$ cat src/rtl/hazard_pkg.sv
// hazard_pkg: shared types and constants for the ID-stage hazard scoreboard.
//   - REG_ADDR_W_DEF : default register-specifier width
//   - lat_class_e    : producer latency class (ALU, load, multiply)
//   - NEED_BRANCH / NEED_NORMAL : counter value at/above which a source is busy
//   - lat_class()/lat_cycles() : classify a producer and map it to a latency
package hazard_pkg;

    localparam int unsigned REG_ADDR_W_DEF = 5;

    typedef enum logic [1:0] {
        LAT_ALU  = 2'd0,
        LAT_LOAD = 2'd1,
        LAT_MUL  = 2'd2
    } lat_class_e;

    // Branches compare in ID, so they need the value one cycle earlier than EX.
    localparam int unsigned NEED_BRANCH = 1;
    localparam int unsigned NEED_NORMAL = 2;

    // Multiply wins over load when both flags are set.
    function automatic lat_class_e lat_class(input logic memread, input logic mul);
        lat_class_e cls;
        cls = LAT_ALU;
        if (mul) begin
            cls = LAT_MUL;
        end else if (memread) begin
            cls = LAT_LOAD;
        end
        return cls;
    endfunction

    function automatic int unsigned lat_cycles(input lat_class_e cls,
                                               input int unsigned alu_lat,
                                               input int unsigned load_lat,
                                               input int unsigned mul_lat);
        int unsigned lat;
        lat = alu_lat;
        case (cls)
            LAT_LOAD: lat = load_lat;
            LAT_MUL:  lat = mul_lat;
            default:  lat = alu_lat;
        endcase
        return lat;
    endfunction

endpackage

$ cat src/rtl/hazard_sb_entry.sv
// hazard_sb_entry: one scoreboard countdown counter.
//   clk, rst  : clock, asynchronous active-high reset (clears the counter)
//   i_load    : write a new producer latency this cycle (wins over decrement)
//   i_val     : latency value to load
//   o_cnt     : cycles remaining until the register's value is forwardable
module hazard_sb_entry #(
    parameter int unsigned CW = 3
) (
    input  logic          clk,
    input  logic          rst,
    input  logic          i_load,
    input  logic [CW-1:0] i_val,
    output logic [CW-1:0] o_cnt
);

    logic [CW-1:0] r_cnt;

    // Load overrides; otherwise count down and hold at zero.
    always_ff @(posedge clk or posedge rst) begin
        if (rst) begin
            r_cnt <= '0;
        end else if (i_load) begin
            r_cnt <= i_val;
        end else if (r_cnt != '0) begin
            r_cnt <= r_cnt - CW'(1);
        end
    end

    assign o_cnt = r_cnt;

endmodule

$ cat src/rtl/hazard_scoreboard.sv
// hazard_scoreboard: ID-stage issue/stall decision from a per-register
// countdown scoreboard supporting ALU, load and multi-cycle multiply producers.
//   clk, rst             : clock, asynchronous active-high reset
//   id_valid             : ID holds a real instruction
//   id_rs/id_rt          : source specifiers, qualified by id_use_rs/id_use_rt
//   id_branch            : operands needed in ID (beq/bne)
//   id_regwrite/id_dst   : instruction writes id_dst
//   id_memread/id_mul    : producer latency class (mul has priority)
//   stall/id_bubble      : freeze PC and IF/ID, zero ID/EX controls (combinational)
//   issue                : id_valid & ~stall (combinational)
//   stall_cnt            : stall-cycle counter, only with HAZARD_PERF_EN defined
module hazard_scoreboard
    import hazard_pkg::*;
#(
    parameter int unsigned REG_ADDR_W = REG_ADDR_W_DEF,
    parameter int unsigned ALU_LAT    = 1,
    parameter int unsigned LOAD_LAT   = 2,
    parameter int unsigned MUL_LAT    = 4
) (
    input  logic                  clk,
    input  logic                  rst,
    input  logic                  id_valid,
    input  logic [REG_ADDR_W-1:0] id_rs,
    input  logic [REG_ADDR_W-1:0] id_rt,
    input  logic                  id_use_rs,
    input  logic                  id_use_rt,
    input  logic                  id_branch,
    input  logic                  id_regwrite,
    input  logic [REG_ADDR_W-1:0] id_dst,
    input  logic                  id_memread,
    input  logic                  id_mul,
    output logic                  stall,
    output logic                  id_bubble,
    output logic                  issue
`ifdef HAZARD_PERF_EN
    ,
    output logic [31:0]           stall_cnt
`endif
);

    localparam int unsigned NUM_REGS = 2 ** REG_ADDR_W;
    localparam int unsigned CW       = $clog2(MUL_LAT + 1);

    logic [CW-1:0] w_cnt [NUM_REGS];
    lat_class_e    w_cls;
    logic [CW-1:0] w_lat;
    logic [31:0]   w_need;
    logic          w_rs_busy;
    logic          w_rt_busy;
    logic          w_stall;
    logic          w_wr_en;

    // $zero is never tracked, so it can never create a hazard.
    assign w_cnt[0] = '0;

    assign w_cls  = lat_class(id_memread, id_mul);
    assign w_lat  = CW'(lat_cycles(w_cls, ALU_LAT, LOAD_LAT, MUL_LAT));
    assign w_need = id_branch ? NEED_BRANCH : NEED_NORMAL;

    // Read muxes and slack compare for both sources.
    assign w_rs_busy = id_use_rs & (32'(w_cnt[id_rs]) >= w_need);
    assign w_rt_busy = id_use_rt & (32'(w_cnt[id_rt]) >= w_need);

    assign w_stall   = id_valid & (w_rs_busy | w_rt_busy);
    assign stall     = w_stall;
    assign id_bubble = w_stall;
    assign issue     = id_valid & ~w_stall;

    // Only an issuing writer of a nonzero register updates the scoreboard.
    assign w_wr_en = id_valid & ~w_stall & id_regwrite & (id_dst != '0);

    for (genvar r = 1; r < NUM_REGS; r++) begin : g_entry
        hazard_sb_entry #(
            .CW(CW)
        ) u_entry (
            .clk   (clk),
            .rst   (rst),
            .i_load(w_wr_en && (id_dst == REG_ADDR_W'(r))),
            .i_val (w_lat),
            .o_cnt (w_cnt[r])
        );
    end

`ifdef HAZARD_PERF_EN
    logic [31:0] r_stall_cnt;

    // Free-running stall-cycle count, wraps modulo 2^32.
    always_ff @(posedge clk or posedge rst) begin
        if (rst) begin
            r_stall_cnt <= '0;
        end else if (w_stall) begin
            r_stall_cnt <= r_stall_cnt + 32'd1;
        end
    end

    assign stall_cnt = r_stall_cnt;
`endif

endmodule

$ cat config.mk
export PLATFORM = ihp-sg13g2
export DESIGN_NAME = hazard_scoreboard
export DESIGN_NICKNAME = d
export VERILOG_FILES = /design/src/rtl/hazard_pkg.sv /design/src/rtl/hazard_sb_entry.sv /design/src/rtl/hazard_scoreboard.sv
export SDC_FILE = /design/constraint.sdc
export NUM_CORES = 1
export LEC_CHECK = 0
export BUFFER_PORTS_ARGS = -buffer_cell sg13g2_buf_2
export CAP_MARGIN = 20
export CORE_UTILIZATION = 30
export CTS_CLUSTER_SIZE = 4
export DETAILED_ROUTE_END_ITERATION = 6
export HOLD_SLACK_MARGIN = 0.08
export PLACE_DENSITY = 0.54
export SLEW_MARGIN = 30
export SYNTH_ARGS = -nofsm -noshare
export SYNTH_HDL_FRONTEND = slang
export SYNTH_SLANG_ARGS = --single-unit
$ cat constraint.sdc
create_clock -name clk -period 5 [get_ports clk]
set_input_delay 1.5 -clock clk [delete_from_list [all_inputs] [get_ports clk]]
set_output_delay 1.5 -clock clk [all_outputs]
set_load 0.05 [all_outputs]
==> results of run 1 <==
-- where the power goes --
group	internal, uW	switching [uW]	total (uW)
logic	35.9	72.7	109
registers	1010	2.33	1010
clock network	481	230	712
total	1530	305	1830
-- placed cells by master, fill, tap and decap left out, types with 4 or more instances in the layout --
cell type and instances:
a21o_1 34, a21oi_1 18, a221oi_1 9, a22oi_1 4, and2_1 35, buf_1 50
buf_16 16, buf_2 27, dfrbpq_1 93, inv_1 17, mux2_1 106, mux4_1 6
nand2_1 28, nand2b_1 11, nand3_1 19, nand3b_1 4, nor2_1 96, nor2b_1 44
nor3_1 4, nor4_1 5, nor4_2 31, o21ai_1 22, or2_1 8
-- critical path, delay by kind of cell --
kind | cells | cell delay (ns)
compound gates | 3 | 0.39
simple gates | 5 | 0.63
buf+inv | 3 | 0.47
-- final cells by class --
type | instances | share of cell area
Sequential cell | 93 | 0.3816
Multi-Input combinational cell | 486 | 0.4964
Inverter | 15 | 0.006991
Timing Repair Buffer | 77 | 0.05091
Clock buffer | 17 | 0.06277
Clock inverter | 3 | 0.001368
-- stage by stage --
step / power (uW) / std cells
6_report: 1835 / 691
5_1_grt: 1883 / 691
4_1_cts: 1846 / 691
3_5_place_dp: 1132 / 671
3_3_place_gp: 1130 / 671
2_1_floorplan: 1110 / 632
-- worst max path at each step --
stage | startpoint | end | cells after the start
after floorplan | id_branch | stall | 13
after global placement | id_rt[1] | issue | 11
after detailed placement | id_rs[0] | issue | 11
after CTS | id_rs[0] | issue | 11
after global routing | id_rs[0] | issue | 11
final | id_rs[0] | issue | 11
-- cells by family (layout without fill, tap and decap cells) --
| logic type | count (synthesis) | after routing |
|---|---|---|
| buf+inv | 53 | 112 |
| mux | 112 | 112 |
| flops | 93 | 93 |
| simple gates | 287 | 287 |
| compound gates | 87 | 87 |
-- per-layer routing --
layer | up-vias | wire length [um] | part of all wire | global-route usage
Metal4 | 0 | 679 | 0.031 | 0.0007593
Metal1 | 2410 | - | - | -
Metal3 | 102 | 9825 | 0.44 | 0.09567
Metal5 | - | 0 | 0 | 0
Metal2 | 2201 | 11640 | 0.53 | 0.1390
==> metrics, run 1 <==
Crit path arrival time=3.01 ns; worst slack, placed=0.4960 ns; HP Class=reg2reg; Worst setup SP type=input pin; WS Path Type=in2out; max-fanout violation count=1; critical path data required time=3.50 ns; Static Leak=1.578 uW; Compound-Gate Fraction of Synth Area=0.08700; post-synthesis simple-gate area fraction=0.2519; clock buffer depth=2; Slew @ Worst Pin=0.4452 ns; CP Max Fanout=8; final net count=714; largest area contributor in the netlist=dfrbpq_1; Register Area=4556 um^2; status=finished with violations; max_slew headroom=0.8224; Synth Flop Type=dfrbpq_1; RSZ-0062 raised after global routing=no; final hold slack=0.3864 ns; mux share of post-synthesis cell area=0.1933; hold path depth=2; Peak Freq=221.6 MHz; Initial Utilization=0.3069; routed via count=4713; peak supply drop=2.194 mV; Well Taps=0; Post-Route Skew=0.01449 ns; core area=36290 um^2; CTS tree=built; max_cap viols=0; register bit total from synthesis=93; top-count cell post-synth=mux2_1; clock latency on the worst-skew pair=0.31 ns; Clock Pin Slew Worst Setup and Hold Paths=0.03 ns; Setup Viol. Count Final=0; Layout area overhead=7.219%; die area=51830 um^2; CTS H-tree lvls=4; max reg flops=93; Vias/cell=6.821; GRT overflow=0; Post-Route WL=22150 um; Setup TNS=0 ns; Post-DRT Antenna Nets=0; Post-Syn Nets=656; CTS Hold Buffers Added=0; share of layout cells above drive strength 1=0.1100; CP endpoint kind=output pin; DR iter-0 viols=188; CP peak stage delay=0.21 ns; Cells after Synth=632; Mean Syn Cell Area=17.62 um^2; final critical-path share of the clock period=0.9025; Chip Height=227.7 um; vias in the first global route=4912; Yosys top cell area share=0.4092; setup ws final=0.4876 ns; final hold vios=0; FF-to-FF path depth=12; synth unique cells=28; R2R setup slack=2.54 ns; clock sinks=93; filler cell count=2364; Slew Limit Fails=0; register area share after synthesis=0.4092; Boundary Pins=27; FF-to-FF Start=g_entry[3].u_entry.o_cnt[2]; CTS-repair resized insts=0; Port Buffer Count=26; first-pass detailed-route iteration total=5; dpl cell area=11170 um^2; placed wire-length estimate=17820 um; Slowest cell on crit path=buf_1; GR Util All Layers=0.05781; Synth area leaders=dfrbpq_1, mux2_1, nor2_1; Post-CTS Setup Inserts=0; Root Buffer=buf_8; Mapped Area=11130 um^2; antenna violations before repair=0; main combinational cell family by area after synthesis=simple AND/OR/NAND/NOR gates; PwrDens=153.7 nW/um^2; fin crit period=4.512 ns; Final Instance Area=11940 um^2; average wire per standard cell=32.05 um; Num CTS Buffers=17; GPL Wtd Cong=0.4745; Hold Crit Start=g_entry[19].u_entry.o_cnt[0]; Hold EP=g_entry[19].u_entry.o_cnt[0]; ANT cells=0; CP cell instances=buf_2 -> buf_1 -> nand2b_1 -> o21ai_1 -> or3_1 -> o21ai_1 -> a221oi_1 -> nor2_1 -> nor2_1 -> and2_1 -> buf_2; failing checks=max-fanout violations; first-pass GRT wire length=34060 um; Row Count=50; R2R Path End=g_entry[20].u_entry.o_cnt[2]; area of the multi-input gates=5926 um^2; Die Wd=227.7 um; Post-route DRC=0; YS warnings=1; largest net degree at the start of global routing=17; Core Util, Final=0.3290; Post-synth top cells=mux2_1, nor2_1, dfrbpq_1, nor2b_1, and2_1; post-synthesis xor/xnor area fraction=0
Power figures use the tool's default switching activity.
==> run 2, diff against run 1 <==
REMOVE_ABC_BUFFERS = 1   (was unset)
==> run 2 against run 1 <==
  * The flow still finishes with violations (max-fanout violations)
  * Cell count decreased by 0.14%
  * Clock skew decreased by 0.0079 ns
  * Clock power is 0.7% lower
  * Die area unchanged
  * Sequential share of layout area is essentially flat
  * Wire length increased by 1.3%
  * Via count decreased by 0.66%
  * Total power shrank 0.23%
  * Critical path type unchanged
  * Critical endpoint unchanged
==> metrics, run 2 (synthesis gave the netlist of run 1 again) <==
routed via count=4682; Worst setup SP type=input pin; max reg flops=93; dpl cell area=11170 um^2; filler cell count=2324; Vias/cell=6.786; most frequent cells in the layout=mux2_1, nor2_1, dfrbpq_1; core area=36290 um^2; Well Taps=0; Row Count=50; Static Leak=1.586 uW; critical path's top delay family=simple AND/OR/NAND/NOR gates; Clock Pin Slew Worst Setup and Hold Paths=0.03 ns; vias in the first global route=4924; CTS Hold Buffers Added=0; setup ws final=0.5674 ns; Core Util, Final=0.3288; antenna violations before repair=0; Layout Cells excl Fill=690; CP Max Fanout=8; Port Buffer Count=26; clock sinks=93; Num CTS Buffers=17; max-fanout violation count=1; CTS tree=built; Layout area overhead=7.153%; DR iter-0 viols=247; peak supply drop=2.778 mV; Final Instance Area=11930 um^2; Register Area=4556 um^2; Boundary Pins=27; clock latency on the worst-skew pair=0.30 ns; max_slew headroom=0.7966; Post-DRT Antenna Nets=0; Post-route DRC=0; final critical-path share of the clock period=0.8865; CTS H-tree lvls=4; Root Buffer=buf_8; Slew Limit Fails=0; Initial Utilization=0.3069; largest net degree at the start of global routing=17; CP peak stage delay=0.24 ns; average wire per standard cell=32.52 um; PwrDens=153.4 nW/um^2; RSZ-0062 raised after global routing=no; placed wire-length estimate=17620 um; first-pass GRT wire length=35010 um; HP Class=reg2reg; Slowest cell on crit path=nor4_1; worst slack, placed=0.4681 ns; buffers plus inverters on the worst setup path=3; fin crit period=4.433 ns; commonest non-fill, non-tap cell in the layout=mux2_1; die area=51830 um^2; area of the multi-input gates=5926 um^2; final hold vios=0; Setup Viol. Count Final=0; clock buffer depth=2; Slew @ Worst Pin=0.5101 ns; CP cell instances=buf_2 -> buf_1 -> nand2b_1 -> a21oi_1 -> nor4_1 -> nor4_1 -> o21ai_1 -> nand3_1 -> nor2_1 -> and2_1 -> buf_2; final net count=713; ANT cells=0; failing checks=max-fanout violations; Post-Route WL=22440 um; CTS-repair resized insts=0; first-pass detailed-route iteration total=4; status=finished with violations; GR Util All Layers=0.05915; Post-CTS Setup Inserts=0; Die Wd=227.7 um; CP endpoint kind=output pin; Peak Freq=225.6 MHz; share of layout cells above drive strength 1=0.1101; GRT overflow=0; placed cell count=670; Crit path arrival time=2.93 ns; Post-Route Skew=0.006621 ns; GPL Wtd Cong=0.4636; critical path data required time=3.50 ns; max_cap viols=0; Chip Height=227.7 um; WS Path Type=in2out
-- run 2: tightest hold or removal path, stage by stage, from the launching register on --
cell and delay (ns):
dfrbpq_1 0.20, nor2b_1 0.04, mux2_1 0.11
-- run 2: layout make-up --
class	count	share of cell area
clock inverters	3	0.001369
repair buffers	76	0.05033
flip-flops and latches	93	0.3818
inverters	15	0.006995
clock buffers	17	0.06280
multi-input cells	486	0.4967
-- run 2: stage by stage --
| stage | hold WS (ns) | TNS (ns) | power, uW |
|---|---|---|---|
| CTS | 0.3914 | 0 | 1845 |
| floorplan | 0.3563 | -0.6263 | 1084 |
| global route | 0.4108 | 0 | 1885 |
| finish | 0.3858 | 0 | 1830 |
| global placement | 0.3739 | 0 | 1132 |
| detailed placement | 0.3807 | 0 | 1134 |
-- run 2: worst paths after layout --
check                                              from                           end  slack [ns]  depth (start not counted)
setup / recovery                               id_rt[0]                         issue        0.57                         11
hold / removal             g_entry[22].u_entry.o_cnt[0]  g_entry[22].u_entry.o_cnt[0]        0.39                          2
setup reg to reg            g_entry[1].u_entry.o_cnt[2]  g_entry[27].u_entry.o_cnt[1]        2.73                         11
hold reg to reg            g_entry[22].u_entry.o_cnt[0]  g_entry[22].u_entry.o_cnt[0]        0.39                          2
max in group asynchronous                           rst  g_entry[28].u_entry.o_cnt[0]        2.44                          6
min in group asynchronous                           rst  g_entry[17].u_entry.o_cnt[1]        1.59                          2
-- run 2: report_power, final --
| group | internal (uW) | switching, uW | total (uW) |
|---|---|---|---|
| Clock | 481 | 225 | 707 |
| Combinational | 35.8 | 74.1 | 110 |
| Sequential | 1010 | 2.40 | 1010 |
| Total | 1530 | 301 | 1830 |
-- run 2: per-layer routing --
metal | vias up | track usage | wire, um
Metal3 | 66 | 0.09468 | 9806
Metal4 | 2 | 0.0007593 | 399
Metal5 | - | 0 | 9
Metal1 | 2411 | - | -
Metal2 | 2203 | 0.1463 | 12220
==> run 3, diff against run 2 <==
CELL_PAD_IN_SITES_DETAIL_PLACEMENT = 1   (was unset)
CELL_PAD_IN_SITES_GLOBAL_PLACEMENT = 2   (was unset)
PLACE_DENSITY = 0.69   (was 0.54)
REMOVE_ABC_BUFFERS = unset   (was 1)
==> run 3 against run 2 <==
  * The run still ends with max-fanout violations unresolved
  * Global-route usage grew 0.57 points
  * Core utilization increased by 0.060 points
  * Register-to-register slack worse by 0.11 ns
  * Cell count increased by 0.43%
  * Cell area grew 0.18%
  * Clock skew up 0.012 ns
  * Sequential power about the same
  * Sequential share of layout area shrank 0.070 points
  * Non-clock buffer count up 3
  * Largest power group unchanged
==> metrics, run 3 (synthesis gave the netlist of run 1 again) <==
peak supply drop=3.686 mV; Final Instance Area=11950 um^2; internal power=1529 uW; hold path depth=2; GR Util All Layers=0.06486; core area=36290 um^2; RSZ-0062 raised after global routing=no; clock power share=0.388; Die Wd=227.7 um; Static Leak=1.525 uW; Slew Limit Fails=0; largest net degree at the start of global routing=17; Layout area overhead=7.349%; status=finished with violations; WS Path Type=in2out; first-pass GRT wire length=37790 um; WL Metal2=13710 um; final net count=716; Total Power=1840 uW; worst slack, placed=0.4421 ns; filler cell count=2549; final hold vios=0; Setup TNS=0 ns; clock buffer depth=2; Worst setup SP type=input pin; GPL Wtd Cong=0.4615; CP Max Fanout=8; dpl cell area=11190 um^2; antenna violations before repair=0; DR iter-0 viols=217; clock sinks=93; Psw=309.4 uW; fin crit period=4.534 ns; first-pass detailed-route iteration total=4; Root Buffer=buf_8; Vias/cell=6.746; setup ws final=0.4662 ns; final critical-path share of the clock period=0.9068; Setup Viol. Count Final=0; CP endpoint kind=output pin; Row Count=50; clock latency on the worst-skew pair=0.32 ns; routed via count=4675; Initial Utilization=0.3069; Well Taps=0; Boundary Pins=27; Crit path arrival time=3.03 ns; FF-to-FF path depth=10; failing checks=max-fanout violations; Sw Share=0.1682; Chip Height=227.7 um; Post-DRT Antenna Nets=0; CTS Hold Buffers Added=0; Post-Route WL=24390 um; Port Buffer Count=26; Seq pwr share=0.551; HP Class=reg2reg; Post-route DRC=0; die area=51830 um^2; CTS H-tree lvls=4; CTS-repair resized insts=0; Slew @ Worst Pin=0.5243 ns; critical path data required time=3.50 ns; Comb power frac=0.061; Clock Pin Slew Worst Setup and Hold Paths=0.03 ns; wire length on Metal4=361 um; max_cap viols=0; Peak Freq=220.6 MHz; Post-Route Skew=0.01849 ns; share of layout cells above drive strength 1=0.1097; most frequent cells in the layout=mux2_1, nor2_1, dfrbpq_1; commonest non-fill, non-tap cell in the layout=mux2_1; max reg flops=93; ANT cells=0; placed wire-length estimate=19420 um; CTS tree=built; Post-CTS Setup Inserts=0; max_slew headroom=0.7909; average wire per standard cell=35.19 um; Metal3 WL=10320 um; GRT overflow=0; PwrDens=153.9 nW/um^2; Num CTS Buffers=17; max-fanout violation count=1; vias in the first global route=5164
==> run 3: per-stage QoR <==
stage / hold WS (ns) / instances / utilization
finish: 0.3930 / 693 / 0.3294
global route: 0.4166 / 693 / 0.3294
CTS: 0.3938 / 693 / 0.3294
detailed placement: 0.3849 / 673 / 0.3083
global placement: 0.3744 / 673 / 0.3083
floorplan: 0.3563 / 632 / -
==> run 3: power groups by stage <==
stage          logic, uW  clock network (uW)  registers (uW)
2_1_floorplan       85.6                   0            1020
3_3_place_gp         112                   0            1020
3_5_place_dp         114                   0            1020
4_1_cts              114                 727            1010
5_1_grt              125                 757            1010
6_report             113                 713            1010
==> run 3: area by class of cell <==
class	count	area [um^2]	area share
multi-input cells	486	5926	0.4957
flip-flops and latches	93	4556	0.3811
clock buffers	17	749.3	0.06269
repair buffers	79	622.3	0.05206
inverters	15	83.46	0.006982
clock inverters	3	16.33	0.001366
==> run 3: final timing paths <==
check                                              from                           end  slack (ns)
max in group asynchronous                           rst  g_entry[10].u_entry.o_cnt[2]        2.42
max reg2reg                 g_entry[9].u_entry.o_cnt[2]  g_entry[23].u_entry.o_cnt[2]        2.62
min in group asynchronous                           rst  g_entry[19].u_entry.o_cnt[1]        1.58
min reg2reg                g_entry[22].u_entry.o_cnt[0]  g_entry[22].u_entry.o_cnt[0]        0.39
max                                           id_branch                         issue        0.47
min                        g_entry[22].u_entry.o_cnt[0]  g_entry[22].u_entry.o_cnt[0]        0.39
==> run 3: worst max-delay path, stage by stage <==
cell,delay [ns]
buf_2,0.08
buf_1,0.17
inv_1,0.18
o21ai_1,0.10
o21ai_1,0.13
a221oi_1,0.12
o21ai_1,0.12
nand3_1,0.16
nor2_1,0.19
and2_1,0.13
buf_2,0.14
==> run 3: metal layers <==
metal,vias to the layer above,global-route usage,share of wire
Metal1,2420,-,-
Metal2,2210,0.1650,0.56
Metal3,45,0.1008,0.42
Metal4,0,0,0.015
Metal5,-,0,0
